<file path="config.mk">
export PLATFORM = asap7
export DESIGN_NAME = pkt_transmitter
export DESIGN_NICKNAME = d
export VERILOG_FILES = /design/src/rtl/pkt_pkg.sv /design/src/rtl/pkt_csum_acc.sv /design/src/rtl/pkt_transmitter.sv
export SDC_FILE = /design/constraint.sdc
export NUM_CORES = 1
export LEC_CHECK = 0
export BUFFER_PORTS_ARGS = -buffer_cell BUFx2_ASAP7_75t_R
export CORE_MARGIN = 1.2
export CORE_UTILIZATION = 60
export CORNER = BC
export DETAILED_ROUTE_END_ITERATION = 10
export GPL_TIMING_DRIVEN = 0
export HOLD_SLACK_MARGIN = 15.0
export PLACE_DENSITY = 0.85
export SETUP_SLACK_MARGIN = 50.0
export SKIP_LAST_GASP = 1
export SYNTH_ARGS = -nofsm -noshare
export SYNTH_HDL_FRONTEND = slang
export SYNTH_HIERARCHICAL = 1
export SYNTH_MINIMUM_KEEP_SIZE = 0
export SYNTH_SLANG_ARGS = --single-unit
</file>
<file path="constraint.sdc">
# times in ps, capacitances in fF
create_clock -name clk -period 530 [get_ports clk]
set_clock_uncertainty 15 [all_clocks]
set_input_delay 106 -clock clk [delete_from_list [all_inputs] [get_ports clk]]
set_output_delay 106 -clock clk [all_outputs]
set_load 5 [all_outputs]
</file>
<file path="src/rtl/pkt_pkg.sv">
// Shared definitions for the cluster-protocol transmit path: packet codes,
// header layout constants, FSM encoding and the header byte selector.
package pkt_pkg;

   localparam logic [2:0] PKT_HB   = 3'd0;
   localparam logic [2:0] PKT_CHE  = 3'd1;
   localparam logic [2:0] PKT_INV  = 3'd2;
   localparam logic [2:0] PKT_MR   = 3'd3;
   localparam logic [2:0] PKT_CHTS = 3'd4;
   localparam logic [2:0] PKT_DATA = 3'd5;

   localparam int          HDR_LEN  = 6;
   localparam logic [15:0] BCAST_ID = 16'h0000;

   typedef enum logic [2:0] {
      ST_IDLE  = 3'd0,
      ST_HDR   = 3'd1,
      ST_FETCH = 3'd2,
      ST_PAY   = 3'd3,
      ST_CSUM  = 3'd4
   } tx_state_e;

   function automatic logic type_known(input logic [2:0] t);
      return (t <= PKT_DATA);
   endfunction

   // Header byte idx of the frame: type, src MSB/LSB, dest MSB/LSB, length.
   function automatic logic [7:0] hdr_byte(input logic [7:0]  idx,
                                           input logic [2:0]  t,
                                           input logic [15:0] src,
                                           input logic [15:0] dst,
                                           input logic [7:0]  len);
      logic [7:0] b;
      case (idx)
         8'd0:    b = {5'b00000, t};
         8'd1:    b = src[15:8];
         8'd2:    b = src[7:0];
         8'd3:    b = dst[15:8];
         8'd4:    b = dst[7:0];
         8'd5:    b = len;
         default: b = 8'h00;
      endcase
      return b;
   endfunction

endpackage

</file>
<file path="src/rtl/pkt_csum_acc.sv">
// Running XOR checksum over the bytes of one outgoing frame.
module pkt_csum_acc
   import pkt_pkg::*;
#(
   parameter int W = 8
) (
   input  logic         clk,
   input  logic         rst,
   input  logic         clr_i,
   input  logic         en_i,
   input  logic [W-1:0] data_i,
   output logic [W-1:0] csum_o
);

   logic [W-1:0] acc_q;
   logic [W-1:0] acc_d;

   // Clear has priority so a new frame never inherits the previous sum.
   always_comb begin
      acc_d = acc_q;
      if (clr_i) begin
         acc_d = '0;
      end else if (en_i) begin
         acc_d = acc_q ^ data_i;
      end else begin
         acc_d = acc_q;
      end
   end

   // Accumulator register.
   always_ff @(posedge clk or posedge rst) begin
      if (rst) begin
         acc_q <= '0;
      end else begin
         acc_q <= acc_d;
      end
   end

   assign csum_o = acc_q;

endmodule

</file>
<file path="src/rtl/pkt_transmitter.sv">
// Frames HB/CHE/INV/MR/CHTS/DATA packets into a valid/ready byte stream,
// fetching payload bytes from the node's packet memory one at a time.
module pkt_transmitter
   import pkt_pkg::*;
#(
   parameter int WORD_WIDTH  = 16,
   parameter int MEM_WIDTH   = 8,
   parameter int MEM_DEPTH   = 2048,
   parameter int ADDR_WIDTH  = $clog2(MEM_DEPTH),
   parameter int MAX_PAYLOAD = 32
) (
   input  logic                  clk,
   input  logic                  rst,
   input  logic                  start,
   input  logic [2:0]            txPktType,
   input  logic [WORD_WIDTH-1:0] myNodeID,
   input  logic [WORD_WIDTH-1:0] destinationID,
   input  logic [7:0]            txLen,
   input  logic [ADDR_WIDTH-1:0] txBaseAddr,
   output logic [ADDR_WIDTH-1:0] memAddr,
   output logic                  memRd,
   input  logic [MEM_WIDTH-1:0]  memData,
   output logic [MEM_WIDTH-1:0]  txByte,
   output logic                  txValid,
   input  logic                  txReady,
   output logic                  busy,
   output logic                  done,
   output logic                  err
);

   tx_state_e             state_q, state_d;
   logic [7:0]            idx_q, idx_d;
   logic [2:0]            type_q, type_d;
   logic [WORD_WIDTH-1:0] src_q, src_d;
   logic [WORD_WIDTH-1:0] dst_q, dst_d;
   logic [7:0]            len_q, len_d;
   logic [ADDR_WIDTH-1:0] base_q, base_d;
   logic [MEM_WIDTH-1:0]  pay_q, pay_d;
   logic                  hold_q, hold_d;
   logic                  busy_q, busy_d;
   logic                  done_q, done_d;
   logic                  err_q, err_d;
   logic                  csum_clr_s;
   logic                  csum_en_s;
   logic [MEM_WIDTH-1:0]  csum_s;
   logic [MEM_WIDTH-1:0]  hdr_byte_s;

   // State and datapath registers.
   always_ff @(posedge clk or posedge rst) begin
      if (rst) begin
         state_q <= ST_IDLE;
         idx_q   <= 8'd0;
         type_q  <= 3'd0;
         src_q   <= '0;
         dst_q   <= '0;
         len_q   <= 8'd0;
         base_q  <= '0;
         pay_q   <= '0;
         hold_q  <= 1'b0;
         busy_q  <= 1'b0;
         done_q  <= 1'b0;
         err_q   <= 1'b0;
      end else begin
         state_q <= state_d;
         idx_q   <= idx_d;
         type_q  <= type_d;
         src_q   <= src_d;
         dst_q   <= dst_d;
         len_q   <= len_d;
         base_q  <= base_d;
         pay_q   <= pay_d;
         hold_q  <= hold_d;
         busy_q  <= busy_d;
         done_q  <= done_d;
         err_q   <= err_d;
      end
   end

   // Next-state logic.
   always_comb begin
      state_d    = state_q;
      idx_d      = idx_q;
      type_d     = type_q;
      src_d      = src_q;
      dst_d      = dst_q;
      len_d      = len_q;
      base_d     = base_q;
      pay_d      = pay_q;
      hold_d     = hold_q;
      busy_d     = busy_q;
      done_d     = 1'b0;
      err_d      = 1'b0;
      csum_clr_s = 1'b0;
      case (state_q)
         ST_IDLE: begin
            if (start) begin
               if (!type_known(txPktType) || (txLen > 8'(MAX_PAYLOAD))) begin
                  err_d = 1'b1;
               end else begin
                  type_d     = txPktType;
                  src_d      = myNodeID;
                  dst_d      = (txPktType == PKT_HB) ? WORD_WIDTH'(BCAST_ID) : destinationID;
                  len_d      = txLen;
                  base_d     = txBaseAddr;
                  idx_d      = 8'd0;
                  busy_d     = 1'b1;
                  csum_clr_s = 1'b1;
                  state_d    = ST_HDR;
               end
            end else begin
               state_d = ST_IDLE;
            end
         end
         ST_HDR: begin
            if (txReady) begin
               if (idx_q == 8'(HDR_LEN - 1)) begin
                  idx_d   = 8'd0;
                  state_d = (len_q == 8'd0) ? ST_CSUM : ST_FETCH;
               end else begin
                  idx_d = idx_q + 8'd1;
               end
            end else begin
               state_d = ST_HDR;
            end
         end
         ST_FETCH: begin
            hold_d  = 1'b0;
            state_d = ST_PAY;
         end
         ST_PAY: begin
            // Capture the read data once so the byte survives a stalled sink.
            if (!hold_q) begin
               pay_d  = memData;
               hold_d = 1'b1;
            end else begin
               pay_d = pay_q;
            end
            if (txReady) begin
               hold_d = 1'b0;
               if (idx_q == (len_q - 8'd1)) begin
                  state_d = ST_CSUM;
               end else begin
                  idx_d   = idx_q + 8'd1;
                  state_d = ST_FETCH;
               end
            end else begin
               state_d = ST_PAY;
            end
         end
         ST_CSUM: begin
            if (txReady) begin
               busy_d  = 1'b0;
               done_d  = 1'b1;
               state_d = ST_IDLE;
            end else begin
               state_d = ST_CSUM;
            end
         end
         default: begin
            busy_d  = 1'b0;
            state_d = ST_IDLE;
         end
      endcase
   end

   assign hdr_byte_s = hdr_byte(idx_q, type_q, src_q, dst_q, len_q);

   // Stream and memory outputs decoded from the current state.
   always_comb begin
      txValid = 1'b0;
      txByte  = '0;
      memRd   = 1'b0;
      memAddr = '0;
      case (state_q)
         ST_HDR: begin
            txValid = 1'b1;
            txByte  = hdr_byte_s;
         end
         ST_FETCH: begin
            memRd   = 1'b1;
            memAddr = base_q + ADDR_WIDTH'(idx_q);
         end
         ST_PAY: begin
            txValid = 1'b1;
            txByte  = hold_q ? pay_q : memData;
         end
         ST_CSUM: begin
            txValid = 1'b1;
            txByte  = csum_s;
         end
         default: begin
            txValid = 1'b0;
         end
      endcase
   end

   assign csum_en_s = txValid & txReady & (state_q != ST_CSUM);

   pkt_csum_acc #(.W(MEM_WIDTH)) u_csum (
      .clk    (clk),
      .rst    (rst),
      .clr_i  (csum_clr_s),
      .en_i   (csum_en_s),
      .data_i (txByte),
      .csum_o (csum_s)
   );

   assign busy = busy_q;
   assign done = done_q;
   assign err  = err_q;

endmodule

</file>
# --- Word-level counts from Yosys, hierarchy flattened ---
# Cells that the tools add are included.
totals:
  regBits: 85
  input_bits: 66
  output_inout_bits: 24
  elab_cells: 96
op_classes:
  add_sub_neg: 3
  order_cmp: 2
  n_eq_ne: 19
  muxes: 39
  bitwise_logic: 5
  n_reduce_logical: 15
op_table:
  columns: ["op", "count"]
  rows:
  - ["$mux W8", 9]
  - ["$pmux W8 S3", 2]
  - ["$pmux W8 S6", 1]
  - ["$mux W3", 8]
  - ["$eq A8 B2 Y1 const B", 2]
  - ["$eq A8 B3 Y1 const B", 2]
  - ["$logic_not A8 Y1", 2]
  - ["$mux W16", 1]
  - ["$pmux W3 S5", 1]
  - ["$mux W1", 14]
  - ["$ne A2 B2 Y1 const B", 6]
  - ["$add A11 B8 Y11", 1]
  - ["$mux W11", 1]
  - ["$ne A3 B3 Y1 const B", 3]
  - ["$add A8 B1 Y8 const B", 1]
  - ["$eq A8 B1 Y1 const B", 1]
  - ["$eq A8 B8 Y1", 1]
  - ["$gt A8 B6 Y1 const B", 1]
  - ["$sub A8 B1 Y8 const B", 1]
  - ["$xor A8 B8 Y8", 1]
  - ["$eq A3 B2 Y1 const B", 2]
  - ["$logic_not A3 Y1", 2]
  - ["$reduce_and A6 Y1", 1]
  - ["$reduce_or A3 Y1", 2]
  - ["14 further kinds", 17]

# --- Longest topological paths before layout ---
# Gate-level depths: netlist (run 1).
depth:
  depth_word: 7
  depth_mapped: 11
  ltp_nobuf: 9

# --- Modules after synthesis ---
# The synthesis (run 1) kept the hierarchy.
by_module_without_submodules:
  columns: ["module", "instances", "cells_each", "area_per_inst_um2", "seq_area_each_um2"]
  rows:
  - ["pkt_transmitter", 1, 499, 70.888, 29.189]
  - ["pkt_csum_acc", 1, 44, 6.226, 3.033]

# --- Worst setup path before layout (run 1) ---
# Ideal clock, no wire load.
synth_timing:
  path_type: "register to output"
  startpoint: "register idx_q[0]"
  endpoint: "output memAddr[7]"
  t_arrival_ps: 283.2
  path_slack_ps: 125.8
  path_stages_with_launch: 12
  n_path_buf: 2
  cell_sequence: "DFFASRHQNx1 > BUFx8 > BUFx2 > OR2x2 > FAx1 > FAx1 > MAJx2 > MAJx2 > MAJx2 > MAJx2 > XNOR2x2 > AND2x2"
synth_via:
  elab_chain_len: 2
synth_lines:
  columns: ["element", "line", "source"]
  rows:
  - ["start, declared", "pkt_transmitter.sv:32", "logic [7:0] idx_q, idx_d;"]
  - ["start signal, assigned", "pkt_transmitter.sv:65", "idx_q <= idx_d;"]
  - ["$add A11 B8 Y11", "pkt_transmitter.sv:181", "memAddr = base_q + ADDR_WIDTH'(idx_q);"]
  - ["$mux W11", "pkt_transmitter.sv:174", "case (state_q)"]
  - ["end, declared", "pkt_transmitter.sv:20", "output logic [ADDR_WIDTH-1:0] memAddr,"]
# No other way between the ends.

# --- Worst setup path after layout (run 1) ---
# Same ends and word-level chain as after synthesis.

==> results.py, run 1 <==
metrics = {
    "setup_path": {
        "critical-path-max-stage-delay_ps": 45,
        "rrSetupSlack_ps": 233,
        "critPathBufInv": 4,
        "worst_setup_path_end_kind": "output pin",
        "path_class": "register to output pin",
        "path_delay_family": "adder cells",
        "startpoint_type": "register",
        "crit_top_cell": "MAJx2",
        "crit_chain": "BUFx10 > BUFx12f > OR2x2 > FAx1 > BUFx3 > FAx1 > MAJx2 > MAJx2 > MAJx2 > MAJx2 > XNOR2x2 > AND2x2 > BUFx6f",
        "critical_path.slowest_cell": "DFFASRHQNx1",
        "worstPathRequired_ps": 409,
        "worstPathMaxFanout": 10,
        "critPathArrivalTime_ps": 348,
    },
    "floorplanning": {
        "dieArea_um2": 189,
        "start_util": 0.617,
        "die_h_um": 13.7,
        "io_pins": 90,
        "row_count": 41,
        "die_width_um": 13.7,
        "core_area_um2": 125,
    },
    "drt": {
        "vias": 5813,
        "firstDrtPassIters": 4,
        "wl_per_cell_um": 1.99,
        "drtIter0Drc": 132,
        "drc": 0,
        "routed_wl_um": 1630,
        "ant_nets": 0,
        "via_per_inst": 7.09,
    },
    "power": {
        "peakVddDrop_mv": 8.42,
        "total_power_mw": 1.47,
        "power_density_mw_per_mm2": 15900,
        "p_leak_nw": 49.4,
    },
    "layout": {
        "diodes": 0,
        "fillerInstances": 642,
        "synthToLayoutAreaGrowth_pct": 20.1,
        "nNetsFinal": 802,
        "drive_gt1_frac": 0.389,
    },
    "sta": {
        "max-slew-margin-rel": 0.634,
        "period_share": 0.885,
        "worst_pin_slew_ps": 117,
        "min_period_ps": 469,
        "rsz0062_at_grt": "no",
        "fin_tns_setup_ps": 0,
        "finalHoldViolations": 0,
        "fmax_mhz": 2130,
        "slew_viol_final": 0,
        "setup_violations": 0,
    },
    "clocking": {
        "clkSinkCount": 85,
        "cts_tree": "done",
        "htree_levels": 3,
        "clk_latency_ps": 48,
        "cts_made_buffers": 9,
        "postCtsHoldBufs": 0,
        "root_buffer": "BUFx4",
        "clk_pin_slew_ps": 20,
        "ctsLongestPathBuffers": 2,
    },
    "worst_hold_path": {
        "hold_class": "register to register",
    },
    "grt": {
        "overflow": 0,
        "use_m2": 0.246,
        "busiest_layer": "M2",
        "grtUsagem3": 0.206,
        "grt_max_degree": 45,
        "grt_pass1_wl_um": 2610,
        "grt_pass1_vias": 5278,
        "grt_use_total": 0.105,
        "use_m4": 0.0267,
    },
    "synth": {
        "yosys-top-cells-area": "DFFASRHQNx1, OA21x2, NAND2x1",
        "ys_async_sr_fraction": 1.00,
        "ys_types": 47,
        "yosysTopAreaCellShare": 0.418,
        "synth_seq_area_share": 0.418,
        "yosys.area.top_type": "DFFASRHQNx1",
        "syn_inst": 543,
        "syn_area_um2": 77.1,
        "synth_common_cells": "DFFASRHQNx1, INVx1, OA21x2",
        "ys_warn_count": 33,
        "synth_seq_cells": 85,
        "avgSynthCellArea_um2": 0.142,
        "synthFlopType": "DFFASRHQNx1",
        "synth_most_common_cell": "DFFASRHQNx1",
    },
    "placed_design": {
        "dp_hpwl_um": 1260,
        "place.port_buffers": 88,
        "gp_congestion": 0.582,
    },
    "run": {
        "drv_cap": 0,
    },
    "status": {
        "status": "finished, final reports clean",
    },
}
sequential cells by signal, indices dropped and copies added (netlist names):
name           count
idx_q              8
base_q            11
busy               1
u_csum/csum_o      8
err                1
hold_q             1
dst_q             16
pay_q              8
len_q              8
type_q             3
src_q             16
done               1
state_q            3
through the flow:
stage                     cells  worst slack, ps  hold slack [ps]  cell area (µm²)  utilization
final                       820             60.8             33.3             92.6        0.741
after detailed placement    797             97.0             33.0             89.9        0.719
after global placement      796              100             32.9             89.6        0.717
after global routing        820             49.6             34.8             92.6        0.741
after CTS                   813             51.4             33.4             91.8        0.735
after floorplan             626              126             30.8             80.7            -
worst register-to-register path: cells and delay by family, from the launching register on:
kind,cells,stage delay (ps)
AOI/OAI and AO/OA,5,111
buffers and inverters,4,60
DFF,1,45
and+or+nand+nor,2,54
power breakdown:
group          switching, mW  internal (mW)
logic                  0.413          0.436
clock network         0.0823         0.0750
registers             0.0932          0.369
total                  0.589          0.881
layout by cell type, fill, tap and decap left out, drive strengths merged, types with 4 or more instances in the layout:
cell,synthesis,final
BUF,33,143
DFFASRHQN,85,85
TIEHI,2,85
INV,61,63
OA21,59,59
NAND2,52,52
AO21,41,41
AND3,38,38
NOR2,21,21
AND2,20,20
OR3,17,17
AOI21,16,16
XNOR2,13,13
XOR2,9,9
AO32,9,9
OAI21,8,8
OA211,6,6
MAJ,6,6
AO222,6,6
OR2,5,5
AO221,5,5
OAI22,4,4
OA22,4,4
OA222,4,4
timing repair:
action                     CTS  global route
setup buffers                1             7
gates resized for setup      2             6
setup endpoints to repair    2             2
pin swaps                    3             3
gates cloned                 0             0
metal layers:
metal	routed length (µm)	vias to the layer above
M1	-	2156
M2	572	3120
M3	796	467
M4	198	70
M5	68	0
M6	0	0
M7	0	-
cell families (layout without fill, tap and decap cells):
logic type / Yosys count / in the layout / synth area share
xor+xnor: 22 / 22 / 0.0459
fa+ha+maj: 8 / 8 / 0.0155
buf+inv: 94 / 206 / 0.0754
simple gates: 165 / 165 / 0.200
other cells: 2 / 85 / 0.00113
flops: 85 / 85 / 0.418
compound gates: 167 / 167 / 0.244
path summary, 6_finish.rpt:
check | start | to | cells after the start
setup / recovery | idx_q[0] | memAddr[7] | 13
hold / removal | busy | busy | 2
setup reg to reg | idx_q[0] | u_csum/csum_o[3] | 11
hold reg to reg | busy | busy | 2
max in group asynchronous | rst | base_q[5] | 3
min in group asynchronous | rst | u_csum/csum_o[7] | 2
cell type report:
class / count / area, µm² / share of cell area
Clock buffer: 13 / 1.57 / 0.0170
Inverter: 61 / 2.70 / 0.0291
Sequential cell: 85 / 32.2 / 0.348
Buffer: 33 / 3.35 / 0.0362
Tie cell: 85 / 3.72 / 0.0401
Multi-Input combinational cell: 362 / 39.0 / 0.421
Tap cell: 82 / 2.39 / 0.0258
Clock inverter: 2 / 0.175 / 0.00189
Timing Repair Buffer: 97 / 7.51 / 0.0811
(Power assumes the default switching activity.)
==> run 2: changes to the inputs <==
Settings changed: CORE_UTILIZATION 60 to 58, GPL_TIMING_DRIVEN 0 to not set, PLACE_DENSITY 0.85 to 0.82, REMOVE_ABC_BUFFERS set to 1.
Clock period 530 ps to 440 ps, I/O delays scaled along.
==> run 2 against run 1 <==
Compared with the run above: final cell count shrank 0.98%; register-to-register slack lost 130 ps; die area grew 2.8%; total power grew 19%; global-route usage shrank 0.60 points; critical path depth shrank 3; largest power group unchanged.
==> results.py, run 2 (synthesized netlist as in run 1, its figures left out) <==
metrics = {
    "sta": {
        "max-slew-margin-rel": 0.116,
        "rsz0062_at_grt": "yes",
        "min_period_ps": 414,
        "fin_tns_setup_ps": 0,
        "period_share": 0.941,
        "slew_viol_final": 0,
        "worst_pin_slew_ps": 283,
        "setup_violations": 0,
        "finalHoldViolations": 0,
        "fmax_mhz": 2420,
    },
    "layout": {
        "biggestRegsByFlops": "dst_q x16, src_q x16, base_q x11",
        "diodes": 0,
        "fillerInstances": 649,
        "layout_common_cells": "DFFASRHQNx1, TIEHIx1, BUFx2",
        "drive_gt1_frac": 0.385,
        "synthToLayoutAreaGrowth_pct": 19.2,
        "nNetsFinal": 791,
    },
    "status": {
        "status": "finished, final reports clean",
    },
    "floorplanning": {
        "start_util": 0.594,
        "core_area_um2": 130,
        "die_width_um": 13.9,
        "dieArea_um2": 194,
        "die_h_um": 13.9,
        "row_count": 42,
        "io_pins": 90,
    },
    "drt": {
        "ant_nets": 0,
        "firstDrtPassIters": 4,
        "routed_wl_um": 1570,
        "vias": 5728,
        "wl_per_cell_um": 1.94,
        "drc": 0,
        "via_per_inst": 7.05,
        "drtIter0Drc": 152,
    },
    "clocking": {
        "clk_latency_ps": 50,
        "clk_pin_slew_ps": 21,
        "clkSinkCount": 85,
        "ctsLongestPathBuffers": 2,
        "root_buffer": "BUFx4",
        "cts_made_buffers": 9,
        "cts_tree": "done",
        "htree_levels": 3,
        "postCtsHoldBufs": 0,
    },
    "grt": {
        "grt_pass1_wl_um": 2500,
        "overflow": 0,
        "grt_pass1_vias": 5241,
        "grt_max_degree": 78,
        "grt_use_total": 0.0991,
    },
    "placed_design": {
        "gp_congestion": 0.569,
        "dp_hpwl_um": 1150,
        "place.port_buffers": 89,
    },
    "power": {
        "peakVddDrop_mv": 5.96,
        "power_density_mw_per_mm2": 19100,
        "p_leak_nw": 49.3,
        "total_power_mw": 1.76,
    },
    "worst_hold_path": {
        "hold_class": "primary input to async pin",
    },
    "run": {
        "drv_cap": 0,
    },
    "setup_path": {
        "worstPathRequired_ps": 337,
        "worst_setup_path_end_kind": "output pin",
        "startpoint_type": "register",
        "worstPathMaxFanout": 2,
        "path_class": "register to output pin",
        "critPathArrivalTime_ps": 311,
    },
}
run 2: cell count changes in the layout (fill, tap and decap cells not counted), sizes merged:
cell and delta:
BUF -15, INV +3, AND2 +1, CKINVDC +1
run 2: worst max-delay path, cell delays in order, from the launching register on:
cell         delay, ps
DFFASRHQNx1         45
OR2x2               21
FAx1                30
FAx1                26
MAJx2               28
MAJx2               21
MAJx2               21
MAJx2               20
XNOR2x2             21
AND2x4              14
BUFx6f              13
run 2: per-stage QoR:
stage,instance area (µm²),std cells,util,worst slack [ps],hold WS (ps)
3_5_place_dp,87.1,772,0.671,66.9,33.4
2_1_floorplan,77.6,593,-,44.3,30.8
4_1_cts,90.4,801,0.697,24.4,31.8
3_3_place_gp,87.1,772,0.671,69.5,32.9
6_report,91.9,812,0.708,26.1,32.4
5_1_grt,91.9,812,0.708,15.5,31.9
run 2: what timing repair did:
item | CTS | global route
pin swaps | 6 | 5
setup buffers | 12 | 11
gates resized for setup | 11 | 18
gates cloned | 1 | 0
endpoints found under the setup margin | 11 | 13
run 2: layout make-up:
| type | count | area (µm²) | area share |
|---|---|---|---|
| Tie cell | 85 | 3.72 | 0.0405 |
| Multi-Input combinational cell | 363 | 39.3 | 0.427 |
| Clock buffer | 10 | 1.09 | 0.0119 |
| Sequential cell | 85 | 32.2 | 0.351 |
| Inverter | 61 | 2.76 | 0.0300 |
| Timing Repair Buffer | 118 | 9.64 | 0.105 |
| Clock inverter | 6 | 0.758 | 0.00825 |
| Tap cell | 84 | 2.45 | 0.0267 |
run 2: final timing paths:
| path | slack [ps] | startpoint | to | cells past startpoint |
|---|---|---|---|---|
| setup reg to reg | 100 | state_q[1] | u_csum/csum_o[4] | 7 |
| hold reg to reg | 33 | busy | busy | 2 |
| setup / recovery | 26 | idx_q[0] | memAddr[7] | 10 |
| hold / removal | 32 | rst | u_csum/csum_o[6] | 2 |
| max in group asynchronous | 268 | rst | idx_q[1] | 2 |
| min in group clk | 33 | busy | busy | 2 |
run 2: per-layer routing:
layer | up-vias | wire [µm] | track usage | part of all wire
M4 | 68 | 177 | 0.0282 | 0.11
M6 | 0 | 2 | 0 | 0.0013
M3 | 404 | 761 | 0.193 | 0.48
M7 | - | 0 | 0 | 0
M2 | 3117 | 551 | 0.225 | 0.35
M5 | 2 | 81 | 0.0417 | 0.051
M1 | 2137 | - | - | -
run 2: report_power, final:
part | total, mW | switching, mW | leakage [nW] | internal [mW]
combinational | 0.998 | 0.477 | 38.1 | 0.521
sequential | 0.578 | 0.133 | 9.96 | 0.446
clock | 0.179 | 0.110 | 1.26 | 0.0689
